--- src/rtl/hcordic_iter_ctrl.sv ---
// Iterative hyperbolic CORDIC: one micro-rotation per clock, shifts 4 and 13 repeated.
// Ports: clk, rst, in_valid/in_ready, mode, x/y/z_in, out_valid/out_ready, x/y/z_out, busy.
module hcordic_iter_ctrl #(
  parameter int DATA_WIDTH = 32,
  parameter int FRAC_BITS  = 16,
  parameter int N_ITER     = 16
) (
  input  logic                         clk,
  input  logic                         rst,
  input  logic                         in_valid,
  output logic                         in_ready,
  input  logic                         mode,
  input  logic signed [DATA_WIDTH-1:0] x_in,
  input  logic signed [DATA_WIDTH-1:0] y_in,
  input  logic signed [DATA_WIDTH-1:0] z_in,
  output logic                         out_valid,
  input  logic                         out_ready,
  output logic signed [DATA_WIDTH-1:0] x_out,
  output logic signed [DATA_WIDTH-1:0] y_out,
  output logic signed [DATA_WIDTH-1:0] z_out,
  output logic                         busy
);

  localparam int SW = $clog2(N_ITER + 1);

  typedef enum logic [1:0] {
    IDLE,
    RUN,
    DONE
  } state_t;

  state_t state, state_nx;

  logic [SW-1:0]                sh;
  logic                         rep;
  logic                         mode_q;
  logic signed [DATA_WIDTH-1:0] xr, yr, zr;
  logic signed [DATA_WIDTH-1:0] tab [0:N_ITER];
  logic signed [DATA_WIDTH-1:0] t_cur, x_sh, y_sh;
  logic                         d_pos, rpt_pt, last;

  // atanh(2^-i) in Q(FRAC_BITS); low indices are held at Q16 and rescaled,
  // high indices use atanh(x) ~= x, exact once x^3/3 falls below one LSB.
  function automatic logic [DATA_WIDTH-1:0] atab(input int i);
    logic [63:0] v;
    v = 64'd0;
    if (i >= 8) begin
      if (FRAC_BITS >= i) v = 64'd1 << (FRAC_BITS - i);
    end else begin
      case (i)
        1: v = 64'd35999;
        2: v = 64'd16739;
        3: v = 64'd8235;
        4: v = 64'd4101;
        5: v = 64'd2049;
        6: v = 64'd1024;
        7: v = 64'd512;
        default: v = 64'd0;
      endcase
      if (FRAC_BITS >= 16) v = v << (FRAC_BITS - 16);
      else v = (v + (64'd1 << (15 - FRAC_BITS))) >> (16 - FRAC_BITS);
    end
    return v[DATA_WIDTH-1:0];
  endfunction

  always_comb begin
    for (int k = 0; k <= N_ITER; k++) tab[k] = atab(k);
  end

  assign t_cur  = tab[sh];
  assign x_sh   = xr >>> sh;
  assign y_sh   = yr >>> sh;
  assign d_pos  = mode_q ? yr[DATA_WIDTH-1] : !zr[DATA_WIDTH-1];
  // First visit of shift 4 or 13: run it again before advancing.
  assign rpt_pt = ((int'(sh) == 4) || (int'(sh) == 13)) && !rep;
  assign last   = (int'(sh) == N_ITER) && !rpt_pt;

  always_ff @(posedge clk) begin
    if (rst) state <= IDLE;
    else     state <= state_nx;
  end

  always_comb begin
    state_nx  = state;
    in_ready  = 1'b0;
    out_valid = 1'b0;
    busy      = 1'b0;
    unique case (state)
      IDLE: begin
        in_ready = 1'b1;
        if (in_valid) state_nx = RUN;
      end
      RUN: begin
        busy = 1'b1;
        if (last) state_nx = DONE;
      end
      DONE: begin
        out_valid = 1'b1;
        if (out_ready) state_nx = IDLE;
      end
      default: state_nx = IDLE;
    endcase
  end

  always_ff @(posedge clk) begin
    if (rst) begin
      xr     <= '0;
      yr     <= '0;
      zr     <= '0;
      mode_q <= 1'b0;
      sh     <= '0;
      rep    <= 1'b0;
    end else if (state == IDLE) begin
      if (in_valid) begin
        xr     <= x_in;
        yr     <= y_in;
        zr     <= z_in;
        mode_q <= mode;
        sh     <= SW'(1);
        rep    <= 1'b0;
      end
    end else if (state == RUN) begin
      if (d_pos) begin
        xr <= xr + y_sh;
        yr <= yr + x_sh;
        zr <= zr - t_cur;
      end else begin
        xr <= xr - y_sh;
        yr <= yr - x_sh;
        zr <= zr + t_cur;
      end
      if (rpt_pt) begin
        rep <= 1'b1;
      end else begin
        rep <= 1'b0;
        if (!last) sh <= sh + SW'(1);
      end
    end
  end

  assign x_out = xr;
  assign y_out = yr;
  assign z_out = zr;

endmodule

--- config.mk ---
export PLATFORM = asap7
export DESIGN_NAME = hcordic_iter_ctrl
export DESIGN_NICKNAME = d
export VERILOG_FILES = /design/src/rtl/hcordic_iter_ctrl.sv
export SDC_FILE = /design/constraint.sdc
export NUM_CORES = 1
export LEC_CHECK = 0
export ABC_AREA = 1
export BUFFER_PORTS_ARGS = -buffer_cell BUFx2_ASAP7_75t_R
export CAP_MARGIN = 20
export CORE_ASPECT_RATIO = 0.5
export CORE_UTILIZATION = 60
export CORNER = TC
export CTS_BUF_LIST = BUFx2_ASAP7_75t_R
export DETAILED_ROUTE_END_ITERATION = 6
export PLACE_DENSITY = 0.81
export SYNTH_ARGS = -nofsm -noshare
export SYNTH_HDL_FRONTEND = slang
export SYNTH_SLANG_ARGS = --single-unit
--- constraint.sdc ---
# times in ps, capacitances in fF
create_clock -name clk -period 1130 [get_ports clk]
set_input_delay 282.5 -clock clk [delete_from_list [all_inputs] [get_ports clk]]
set_output_delay 282.5 -clock clk [all_outputs]
set_load 5 [all_outputs]
After elaboration in Yosys (flattened, before gate mapping)
Memory sizes are Yosys's and may differ from the RTL's.
Index checks and enable logic that the tools add are counted.
{"block": "totals", "reg_bits": 105, "romBits": 1024, "in_bits": 101, "output_inout_bits": 99, "word_cells": 72, "mem_count": 1}
{"block": "classes", "addsub": 7, "magnitude_cmp": 1, "eq_ne": 10, "n_shift": 2, "mux": 31, "bitwise": 1, "reduce_logical": 12}
{"memory": "(no name shown)", "depth": 32, "width": 32, "read_ports": 1, "rd_ports_with_merged_regs": 0, "wr": 0, "line": "70", "source": "assign t_cur = tab[sh];"}
{"cell": "32-bit 2-to-1 mux", "n": 14}
{"cell": "32-bit adder", "n": 3}
{"cell": "32-bit subtractor", "n": 3}
{"cell": "32-bit by 5-bit >>> shifter with 32-bit output", "n": 2}
{"cell": "5-bit 2-to-1 mux", "n": 5}
{"cell": "5-bit == test (second input constant)", "n": 2}
{"cell": "1-bit 2-to-1 mux", "n": 8}
{"cell": "6-bit >= comparator (second input constant)", "n": 1}
{"cell": "2-bit 2-to-1 mux", "n": 3}
{"cell": "2-bit != test (second input constant)", "n": 3}
{"cell": "5-bit NOT with 6-bit output", "n": 1}
{"cell": "2-bit case mux with 3 select lines", "n": 1}
{"cell": "5-bit by 1-bit adder with 5-bit output (second input constant)", "n": 1}
{"cell": "5-bit by 4-bit == test with 1-bit output (second input constant)", "n": 1}
{"cell": "2-bit by 1-bit != test with 1-bit output (second input constant)", "n": 2}
{"cell": "2-bit AND reduction", "n": 2}
{"cell": "4-bit AND reduction", "n": 1}
{"cell": "1-bit logical NOT", "n": 3}
{"cell": "3-bit AND reduction", "n": 1}
{"cell": "2-bit by 1-bit == test with 1-bit output (second input constant)", "n": 1}
{"cell": "2-bit == test (second input constant)", "n": 1}
{"cell": "1-bit logical AND", "n": 2}
{"cell": "2-bit logical NOT", "n": 1}
{"cell": "2-bit nonzero test", "n": 1}
{"cell": "1-bit logical OR", "n": 1}

Depth between registers and ports, before layout
Gate-level depths: netlist of run 1.
{"block": "depth", "word_depth": 9, "mapped_depth": 28, "ltp_nobuf": 27}

Worst setup path before layout of run 1
No wires, ideal clock.
{"block": "synth_path", "kind": "flip-flop to flip-flop", "from": "register yr[31], in the netlist y_out[31]", "to": "register zr[24], in the netlist z_out[24]", "setup_time_ps": 21.5, "arrival_time_ps": 614.6, "required_ps": 1108.5, "path_slack_ps": 493.9, "path_stages_with_launch": 25, "path_buffers": 4, "synth_period_minus_slack_ps": 636.1, "cell_sequence": "DFFHQNx1 BUFx3 NOR2x1 AO21x1 BUFx2 INVx1 BUFx2 BUFx2 NAND2x1 XNOR2x2 FAx1 INVx1 FAx1 INVx1 FAx1 INVx1 AOI21x1 NOR2x1 AOI21x1 OAI21x1 AOI21x1 OAI21x1 XOR2x2 OAI21x1 AOI21x1"}
{"block": "synth_via", "elab_chain_len": 4}
{"item": "start: declaration", "line": "37", "source": "logic signed [DATA_WIDTH-1:0] xr, yr, zr;"}
{"item": "start signal: assignment", "line": "116", "source": "yr <= y_in;"}
{"item": "start signal: assignment", "line": "125", "source": "yr <= yr + x_sh;"}
{"item": "start signal: assignment", "line": "129", "source": "yr <= yr - x_sh;"}
{"item": "1-bit 2-to-1 mux", "line": "73", "source": "assign d_pos = mode_q ? yr[DATA_WIDTH-1] : !zr[DATA_WIDTH-1];"}
{"item": "32-bit 2-to-1 mux", "line": "123", "source": "if (d_pos) begin"}
{"item": "32-bit 2-to-1 mux", "line": "122", "source": "end else if (state == RUN) begin"}
{"item": "32-bit 2-to-1 mux", "line": "113", "source": "end else if (state == IDLE) begin"}
{"item": "end signal: assignment", "line": "117", "source": "zr <= z_in;"}
{"item": "end signal: assignment", "line": "126", "source": "zr <= zr - t_cur;"}
{"item": "end signal: assignment", "line": "130", "source": "zr <= zr + t_cur;"}
{"item": "end: declaration", "line": "37"}
No other way between the ends. The select of a mux whose other input is x is not followed.
A chain may end at the register's enable or synchronous reset.

Final worst setup path of run 1
{"block": "layout_path", "from": "register sh[1]", "to": "register xr[25], in the netlist x_out[25]"}
{"block": "layout_via", "elab_chain_len": 5, "word_cells_on_any_way": 6, "cone_classes": "add/sub: 2; shift: 1; mux: 3"}
{"item": "start: declaration", "line": "34", "source": "logic [SW-1:0] sh;"}
{"item": "start signal: assignment", "line": "136", "source": "if (!last) sh <= sh + SW'(1);"}
{"item": "32-bit by 5-bit >>> shifter with 32-bit output *", "line": "72", "source": "assign y_sh = yr >>> sh;"}
{"item": "32-bit subtractor or 32-bit adder (tied branches)", "line": "128, 124"}
{"item": "32-bit 2-to-1 mux *", "line": "123"}
{"item": "32-bit 2-to-1 mux *", "line": "122"}
{"item": "32-bit 2-to-1 mux *", "line": "113"}
{"item": "end signal: assignment", "line": "115", "source": "xr <= x_in;"}
{"item": "end signal: assignment", "line": "124", "source": "xr <= xr + y_sh;"}
{"item": "end signal: assignment", "line": "128", "source": "xr <= xr - y_sh;"}
{"item": "end: declaration", "line": "37"}
Every way passes the cells marked *; elsewhere a longest branch is shown, timed or not. The select of a mux whose other input is x is not followed.

==> results of run 1 <==
[worst max-delay path: stages, from the launching register on]
cell      delay, ps
DFFHQNx3        141
INVx5           115
BUFx6f           72
OAI21x1          30
AOI21x1          25
NOR2x1           20
OAI21x1          23
INVx1            18
NAND2x1          28
NOR2x1           27
NAND2x1          25
OAI21x1          28
NAND3x1          62
NAND2x1          21
AOI21x1          24
NOR2x1           30
NAND2x1          31
NOR2x1           31
NAND2x1          30
NOR2x1           20
NOR2x1           16
NAND2x1          14
OAI21x1          15
OAI21x1          14
AOI21x1          13
[power breakdown]
part | switching (uW) | leakage [uW] | internal [uW]
clock | 55.6 | 0.00204 | 15.6
combinational | 1000 | 0.296 | 555
sequential | 45.8 | 0.0241 | 139
[state kept, by name, summed over array words and instances, names as in the netlist]
register	count
mode_q	1
sh	5
state	2
z_out	32
y_out	32
rep	1
x_out	32
[through the flow]
stage / hold WS, ps / area, um^2 / std cells / utilization
6_report: 75.7 / 401 / 3984 / 0.610
4_1_cts: 75.1 / 400 / 3983 / 0.609
3_5_place_dp: 75.8 / 398 / 3967 / 0.605
3_3_place_gp: 75.7 / 398 / 3967 / 0.605
2_1_floorplan: 74.6 / 397 / 3798 / -
5_1_grt: 76.8 / 401 / 3984 / 0.610
[final timing paths]
path              slack, ps         to  start
hold / removal           76        rep    rep
setup reg to reg        170  x_out[25]  sh[1]
hold reg to reg          76        rep    rep
setup / recovery        170  x_out[25]  sh[1]
[cells in the final DEF (no fill, tap or decap), drive strengths merged, types with 78 or more instances in the layout]
master | netlist | layout
AND2 | 92 | 92
AOI21 | 594 | 594
AO21 | 160 | 160
NAND3 | 78 | 78
DFFHQN | 105 | 105
INV | 440 | 443
XOR2 | 120 | 120
NOR2 | 520 | 520
OAI21 | 643 | 643
BUF | 222 | 233
NAND2 | 602 | 602
[layer usage]
layer  track usage  share of wire
M7         0.00102        0.00065
M6               0         0.0015
M5          0.0376          0.035
M4          0.0529           0.15
M3           0.323           0.47
M2           0.383           0.34
[cell families (layout without fill, tap and decap cells)]
kind of cell             Yosys count  after routing  share of synthesized area
buffers and inverters            662            680                      0.103
AND/OR/NAND/NOR                 1391           1391                      0.334
XOR/XNOR                         140            140                     0.0566
AO/OA/AOI/OAI                   1485           1485                      0.423
flip-flops                       105            105                     0.0771
adder cells (fa/ha/maj)           15             15                    0.00606
[area by class of cell]
type,count,area (um^2)
clock buffer,9,0.656
tap,168,4.90
inverter,440,19.9
clock inverter,7,1.84
fill,3599,257
sequential,105,30.7
timing repair buffer,224,17.5
multi-input combinational,3031,325
==> impl_metrics.tcl, run 1 <==
set metrics [dict create \
    status "finished, violations left" \
    violations "slew limit" \
    fp.dieArea_um2 775 \
    cts.sinks 105 \
    syn-cell-area_um2 397 \
    drive_above_1_share 0.166 \
    synth-seq-cells 105 \
    critPathLaunchType "flop" \
    clockBufferDepth 2 \
    grt_pass1_vias 29800 \
    ant_nets 0 \
    slew_viol_final 41 \
    wl_m4_um 1590 \
    worstSetupEndpointType "flop" \
    syn_nets 3905 \
    fin_skew_ps 19.4 \
    async_flop_share 0 \
    clk_latency_ps 107 \
    io-pin-count 200 \
    power.density_nw_per_um2 4520 \
    worstMarginPinSlew_ps 355 \
    setup_viol 0 \
    layout.nets 3918 \
    synth_area_leaders "OAI21x1 19%, AOI21x1 17%, NAND2x1 13%, NOR2x1 11%, DFFHQNx1 7.7%" \
    holdPathStages 2 \
    setup_ws_ps 170 \
    overflow 0 \
    avgSynthCellArea_um2 0.104 \
    path_class "flop to flop" \
    synthFlopType "DFFHQNx1" \
    yosysMostFrequentCell "OAI21x1" \
    cts_buffers 9 \
    gp_congestion 0.682 \
    start_util 0.604 \
    root_buffer "BUFx2" \
    cp_data_arrival_time_ps 1043 \
    area_growth_syn_to_layout_pct 0.988 \
    portBuffers 199 \
    dp_slack_ps 241 \
    drt_iter0_drc 606 \
    vias 33600 \
    grt_usage 0.164 \
    syn-instance-count 3798 \
    routedWlPerCell_um 2.71 \
    dr_wl_m3_um 5080 \
    cts_tree "done" \
    rsz0062_at_grt "false" \
    max_freq_mhz 1040 \
    core.rowCount 67 \
    synth-seq-area-share 0.0771 \
    maxCapViolCount 0 \
    hold_class "flop to flop" \
    period_share 0.849 \
    reg2reg_depth 24 \
    first_pass_iters 4 \
    synth_commonest_cells "643 x OAI21x1, 594 x AOI21x1, 584 x NAND2x1" \
    dieWidth_um 38.4 \
    die_h_um 20.2 \
    synth_cell_types 45 \
    clkSlewWorstSetupHoldPaths_ps 85 \
    cts_setup_buffers 0 \
    drt-m2-wl_um 3710 \
    grt_max_degree 98 \
    layout_min_cycle_time_ps 960 \
    required_ps 1213 \
    path_max_fanout 70 \
    wl_um 10800 \
    p_leak_uw 0.322 \
    cts_max_level 3 \
    viasPerCell 8.43 \
    design.core.area_um2 657 \
    num_antenna_cells 0 \
    drcViolationCount 0 \
    peakVddDrop_mv 1.47 \
    place_hpwl_um 8940 \
    grt_pass1_wl_um 16100 \
    hold_violations 0 \
    totalPowerFinal_uw 1810 \
    post_cts_resized 0 \
    yosysWarnings 1 \
    slew-limit-headroom -0.108 \
    setup_tns_ps 0 \
    synth_top_area_cell "OAI21x1" \
    synth_top_cell_area_share 0.189 \
    cts_hold_buffers 0 \
]
(Power assumes the default switching activity.)
==> run 2: changes to the inputs <==
- clock period: 1130 -> 960 ps (I/O delays scaled with it)
==> run 2 against run 1 <==
Effect of this change:
- register-to-register slack got worse by 100 ps
- largest power group unchanged
- wire length grew 0.51%
- design area grew 0.26%
- highest routed layer is now M6
- total power grew 18%
- the flow now finishes without violations
- first-iteration DRC count down 9.9%
==> impl_metrics.tcl, run 2 (same netlist as run 1, synthesis figures left out) <==
set metrics [dict create \
    power.density_nw_per_um2 5300 \
    gp_congestion 0.658 \
    maxCapViolCount 0 \
    clockBufferDepth 2 \
    placed_cell_area_um2 399 \
    place_hpwl_um 9000 \
    num_antenna_cells 0 \
    drt_iter0_drc 546 \
    slew-limit-headroom 0.220 \
    layout_min_cycle_time_ps 890 \
    ant_nets 0 \
    drcViolationCount 0 \
    dp_slack_ps 126 \
    wl_um 10800 \
    drive_above_1_share 0.169 \
    cts.sinks 105 \
    period_share 0.927 \
    slew_viol_final 0 \
    grt_pass1_wl_um 16200 \
    design_area_um2 402 \
    max_freq_mhz 1120 \
    fp.dieArea_um2 775 \
    cts_max_level 3 \
    die_h_um 20.2 \
    p_leak_uw 0.323 \
    cts_tree "done" \
    required_ps 1039 \
    viasPerCell 8.43 \
    io-pin-count 200 \
    start_util 0.604 \
    grt_usage 0.166 \
    post_cts_resized 0 \
    peakVddDrop_mv 1.79 \
    totalPowerFinal_uw 2130 \
    status "complete, no violations" \
    routedWlPerCell_um 2.71 \
    layout.nets 3930 \
    slowest_delay_ps 129 \
    dp.cells 3980 \
    grt_pass1_vias 29800 \
    core.rowCount 67 \
    worstMarginPinSlew_ps 250 \
    cts_hold_buffers 0 \
    setup_ws_ps 70.3 \
    cp_data_arrival_time_ps 969 \
    finalNonFillerCells 3996 \
    rsz0062_at_grt "false" \
    worstSetupEndpointType "flop" \
    hold_violations 0 \
    cp_cell_sequence "INVx4 -> NAND2x1 -> AOI21x1 -> NOR2x1 -> OAI21x1 -> AOI21x1 -> NAND2x1 -> NOR2x1 -> AOI21x1 -> NOR2x1 -> NAND3x1 -> AOI21x1 -> NOR2x1 -> NAND2x1 -> NOR2x1 -> NAND2x1 -> INVx1 -> AO21x1 -> XOR2x2 -> OAI21x1 -> AOI21x1" \
    path_class "flop to flop" \
    critPathLaunchType "flop" \
    hold_class "flop to flop" \
    setup_tns_ps 0 \
    final_cell_mix "643 x OAI21x1, 594 x AOI21x1, 584 x NAND2x1, 502 x NOR2x1, 415 x INVx1" \
    setup_viol 0 \
    design.core.area_um2 657 \
    final_common_cell "OAI21x1" \
    cts_buffers 9 \
    clk_latency_ps 100 \
    vias 33700 \
    area_growth_syn_to_layout_pct 1.25 \
    grt_max_degree 83 \
    cts_setup_buffers 0 \
    cp_slowest_cell "NAND2x1" \
    fin_skew_ps 14.8 \
    portBuffers 199 \
    first_pass_iters 4 \
    overflow 0 \
    root_buffer "BUFx2" \
    dieWidth_um 38.4 \
    clkSlewWorstSetupHoldPaths_ps 73 \
    path_max_fanout 58 \
]
-- run 2: cell types whose count changed in the layout (fill, tap and decap cells not counted) --
cell and change:
INVx6 -1, BUFx24 -1, BUFx6f +4, CKINVDCx6p67 -1, CKINVDCx11 -1, CKINVDCx8 +2
BUFx3 +9, CKINVDCx5p33 +1
-- run 2: area by class of cell --
| cell class | count | area [um^2] |
|---|---|---|
| flip-flops and latches | 105 | 30.7 |
| inverters | 440 | 19.9 |
| multi-input cells | 3031 | 325 |
| clock inverters | 7 | 1.95 |
| well taps | 168 | 4.90 |
| repair buffers | 236 | 18.4 |
| clock buffers | 9 | 0.656 |
| fillers | 3601 | 256 |
-- run 2: through the flow --
step / hold slack, ps / utilization
3_3_place_gp: 76.1 / 0.607
2_1_floorplan: 74.6 / -
6_report: 76.5 / 0.611
4_1_cts: 76.7 / 0.611
3_5_place_dp: 77.0 / 0.607
5_1_grt: 80.4 / 0.611
-- run 2: path summary, 6_finish.rpt --
| check | from | end | slack, ps | cells after the start |
|---|---|---|---|---|
| worst min-delay path | rep | rep | 77 | 2 |
| worst max register to register | sh[2] | x_out[22] | 70 | 21 |
| worst min register to register | rep | rep | 77 | 2 |
| worst max-delay path | sh[2] | x_out[22] | 70 | 21 |
-- run 2: metal layers --
metal / wire (um) / share of wire / vias up / GRT usage
M7: 0 / 0 / - / 0
M6: 7 / 0.00065 / 0 / 0
M5: 407 / 0.038 / 6 / 0.0411
M4: 1650 / 0.15 / 335 / 0.0515
M3: 5000 / 0.46 / 2829 / 0.319
M2: 3780 / 0.35 / 18100 / 0.395
M1: - / - / 12500 / -
-- run 2: critical path: cells and delay by family, from the launching register on --
kind | cells | cell delay (ps)
AOI/OAI and AO/OA | 8 | 186
xor gates and xnor gates | 1 | 33
buffers and inverters | 2 | 101
DFF | 1 | 125
and+or+nand+nor | 10 | 380
-- run 2: where the power goes --
part	internal [uW]	total [uW]	switching (uW)
clock	17.9	81.3	63.4
sequential	164	214	49.8
combinational	653	1840	1180
==> run 3: changes to the inputs <==
- CORE_UTILIZATION: 60 -> 64
- PLACE_DENSITY: 0.81 -> 0.85
==> run 3 against run 2 <==
Effect of this change:
- non-clock buffer count unchanged
- utilization rose by 5.0 points
- clock-buffer cell count stayed put
- clock power decreased by 0.7%
- largest cell class unchanged
- design area is essentially flat
- global-route usage rose by 0.86 points
- cell count shrank 0.18%
- first-iteration DRC count is 8.4% higher
- critical endpoint is now x_out[31]
- wire length is 0.56% lower
- sequential share of layout area hardly changed
- via count up 0.50%
- total power is 0.15% higher
==> impl_metrics.tcl, run 3 (same netlist as run 1, synthesis figures left out) <==
set metrics [dict create \
    rsz0062_at_grt "false" \
    core.rowCount 64 \
    fin_skew_ps 12.3 \
    final_cell_mix "643 x OAI21x1, 594 x AOI21x1, 584 x NAND2x1, 502 x NOR2x1, 415 x INVx1" \
    cts_tree "done" \
    required_ps 1040 \
    maxCapViolCount 0 \
    setup_ws_ps 104 \
    status "complete, no violations" \
    reg2reg_depth 23 \
    cts.sinks 105 \
    clkSlewWorstSetupHoldPaths_ps 75 \
    hold_class "flop to flop" \
    p_leak_uw 0.324 \
    root_buffer "BUFx2" \
    start_util 0.653 \
    ant_nets 0 \
    grt_pass1_wl_um 16100 \
    hold_violations 0 \
    cp_common_cell "NAND2x1" \
    totalPowerFinal_uw 2130 \
    area_growth_syn_to_layout_pct 1.22 \
    crit_family "simple AND/OR/NAND/NOR gates" \
    clk_latency_ps 100 \
    gp_congestion 0.678 \
    drt_iter0_drc 592 \
    dp_slack_ps 141 \
    period_share 0.892 \
    design.core.area_um2 607 \
    max_freq_mhz 1170 \
    grt_pass1_vias 30100 \
    peakVddDrop_mv 1.69 \
    cp_slowest_cell "DFFHQNx3" \
    cts_max_level 3 \
    power.density_nw_per_um2 5310 \
    first_pass_iters 4 \
    io-pin-count 200 \
    portBuffers 199 \
    slew-limit-headroom 0.141 \
    slew_viol_final 0 \
    power.switching_uw 1300 \
    seq_power_share 0.100 \
    holdPathStages 3 \
    final_common_cell "OAI21x1" \
    p_int_uw 834 \
    critPathLaunchType "flop" \
    cp_cell_sequence "INVx4 -> BUFx6f -> AOI21x1 -> OAI21x1 -> NAND2x1 -> AOI21x1 -> NAND2x1 -> NOR2x1 -> NAND2x1 -> OAI21x1 -> NAND2x1 -> OAI21x1 -> AOI21x1 -> NOR2x1 -> NOR2x1 -> NAND2x1 -> NOR2x1 -> NAND2x1 -> NAND2x1 -> OAI21x1 -> NAND2x1 -> OAI21x1 -> AOI21x1" \
    num_antenna_cells 0 \
    worstMarginPinSlew_ps 275 \
    path_class "flop to flop" \
    finalNonFillerCells 3989 \
    cts_hold_buffers 0 \
    post_cts_resized 0 \
    vias 33900 \
    overflow 0 \
    clockBufferDepth 2 \
    crit_buf_inv 2 \
    p_clk_frac 0.038 \
    slowest_delay_ps 120 \
    path_depth 23 \
    layout.nets 3930 \
    drive_above_1_share 0.169 \
    p_comb_frac 0.862 \
    cp_data_arrival_time_ps 936 \
    layout_min_cycle_time_ps 856 \
    drcViolationCount 0 \
    grt_usage 0.174 \
    die_h_um 19.6 \
    fp.dieArea_um2 730 \
    setup_tns_ps 0 \
    worstSetupEndpointType "flop" \
    routedWlPerCell_um 2.70 \
    setup_viol 0 \
    cts_setup_buffers 0 \
    grt_max_degree 133 \
    viasPerCell 8.49 \
    place_hpwl_um 8990 \
    cts_buffers 9 \
    switching_share 0.609 \
    wl_um 10800 \
    dieWidth_um 37.2 \
    dp.cells 3973 \
    path_max_fanout 52 \
]
run 3: changes by cell type in the layout (fill, tap and decap cells not counted):
| cell | previous run | this run |
|---|---|---|
| BUFx3 | 27 | 25 |
| BUFx6f | 9 | 11 |
| CKINVDCx10 | 0 | 2 |
| CKINVDCx5p33 | 1 | 0 |
| CKINVDCx9p33 | 1 | 0 |
| INVx6 | 1 | 2 |
| INVx8 | 2 | 1 |
run 3: power groups by stage:
stage	combinational, uW	sequential (uW)	clock, uW
CTS	1820	212	81.3
global route	1900	215	84.7
global placement	1790	217	0
detailed placement	1810	217	0
finish	1840	214	80.7
floorplan	1660	181	0
run 3: cell type report:
cell class	instances	area, um^2
clock buffer	9	0.656
clock inverter	7	1.90
fill	3223	206
inverter	440	19.9
multi-input combinational	3031	325
sequential	105	30.7
tap	161	4.69
timing repair buffer	236	18.5
run 3: final timing paths:
check	start	endpoint	slack (ps)
hold / removal	z_out[5]	z_out[5]	76
hold reg to reg	z_out[5]	z_out[5]	76
setup reg to reg	sh[2]	x_out[31]	104
setup / recovery	sh[2]	x_out[31]	104
run 3: tightest hold or removal path: cells and delay by family (launching register included):
family                 cells  cell delay [ps]
DFF                        1               60
and+or+nand+nor            1               16
AOI/OAI and AO/OA          1               11
buffers and inverters      1               14
run 3: routing by layer:
layer  global-route usage  wire, um
M2                  0.405      3570
M3                  0.336      4950
M4                 0.0641      1850
M5                 0.0409       392
M6                0.00145        15
M7                0.00147        10
run 3: through the flow:
| stage | utilization | hold slack, ps | instance area [um^2] |
|---|---|---|---|
| finish | 0.661 | 76.2 | 402 |
| floorplan | - | 74.6 | 397 |
| detailed placement | 0.657 | 76.4 | 399 |
| CTS | 0.661 | 76.3 | 402 |
| global route | 0.661 | 78.2 | 402 |
| global placement | 0.657 | 75.9 | 399 |
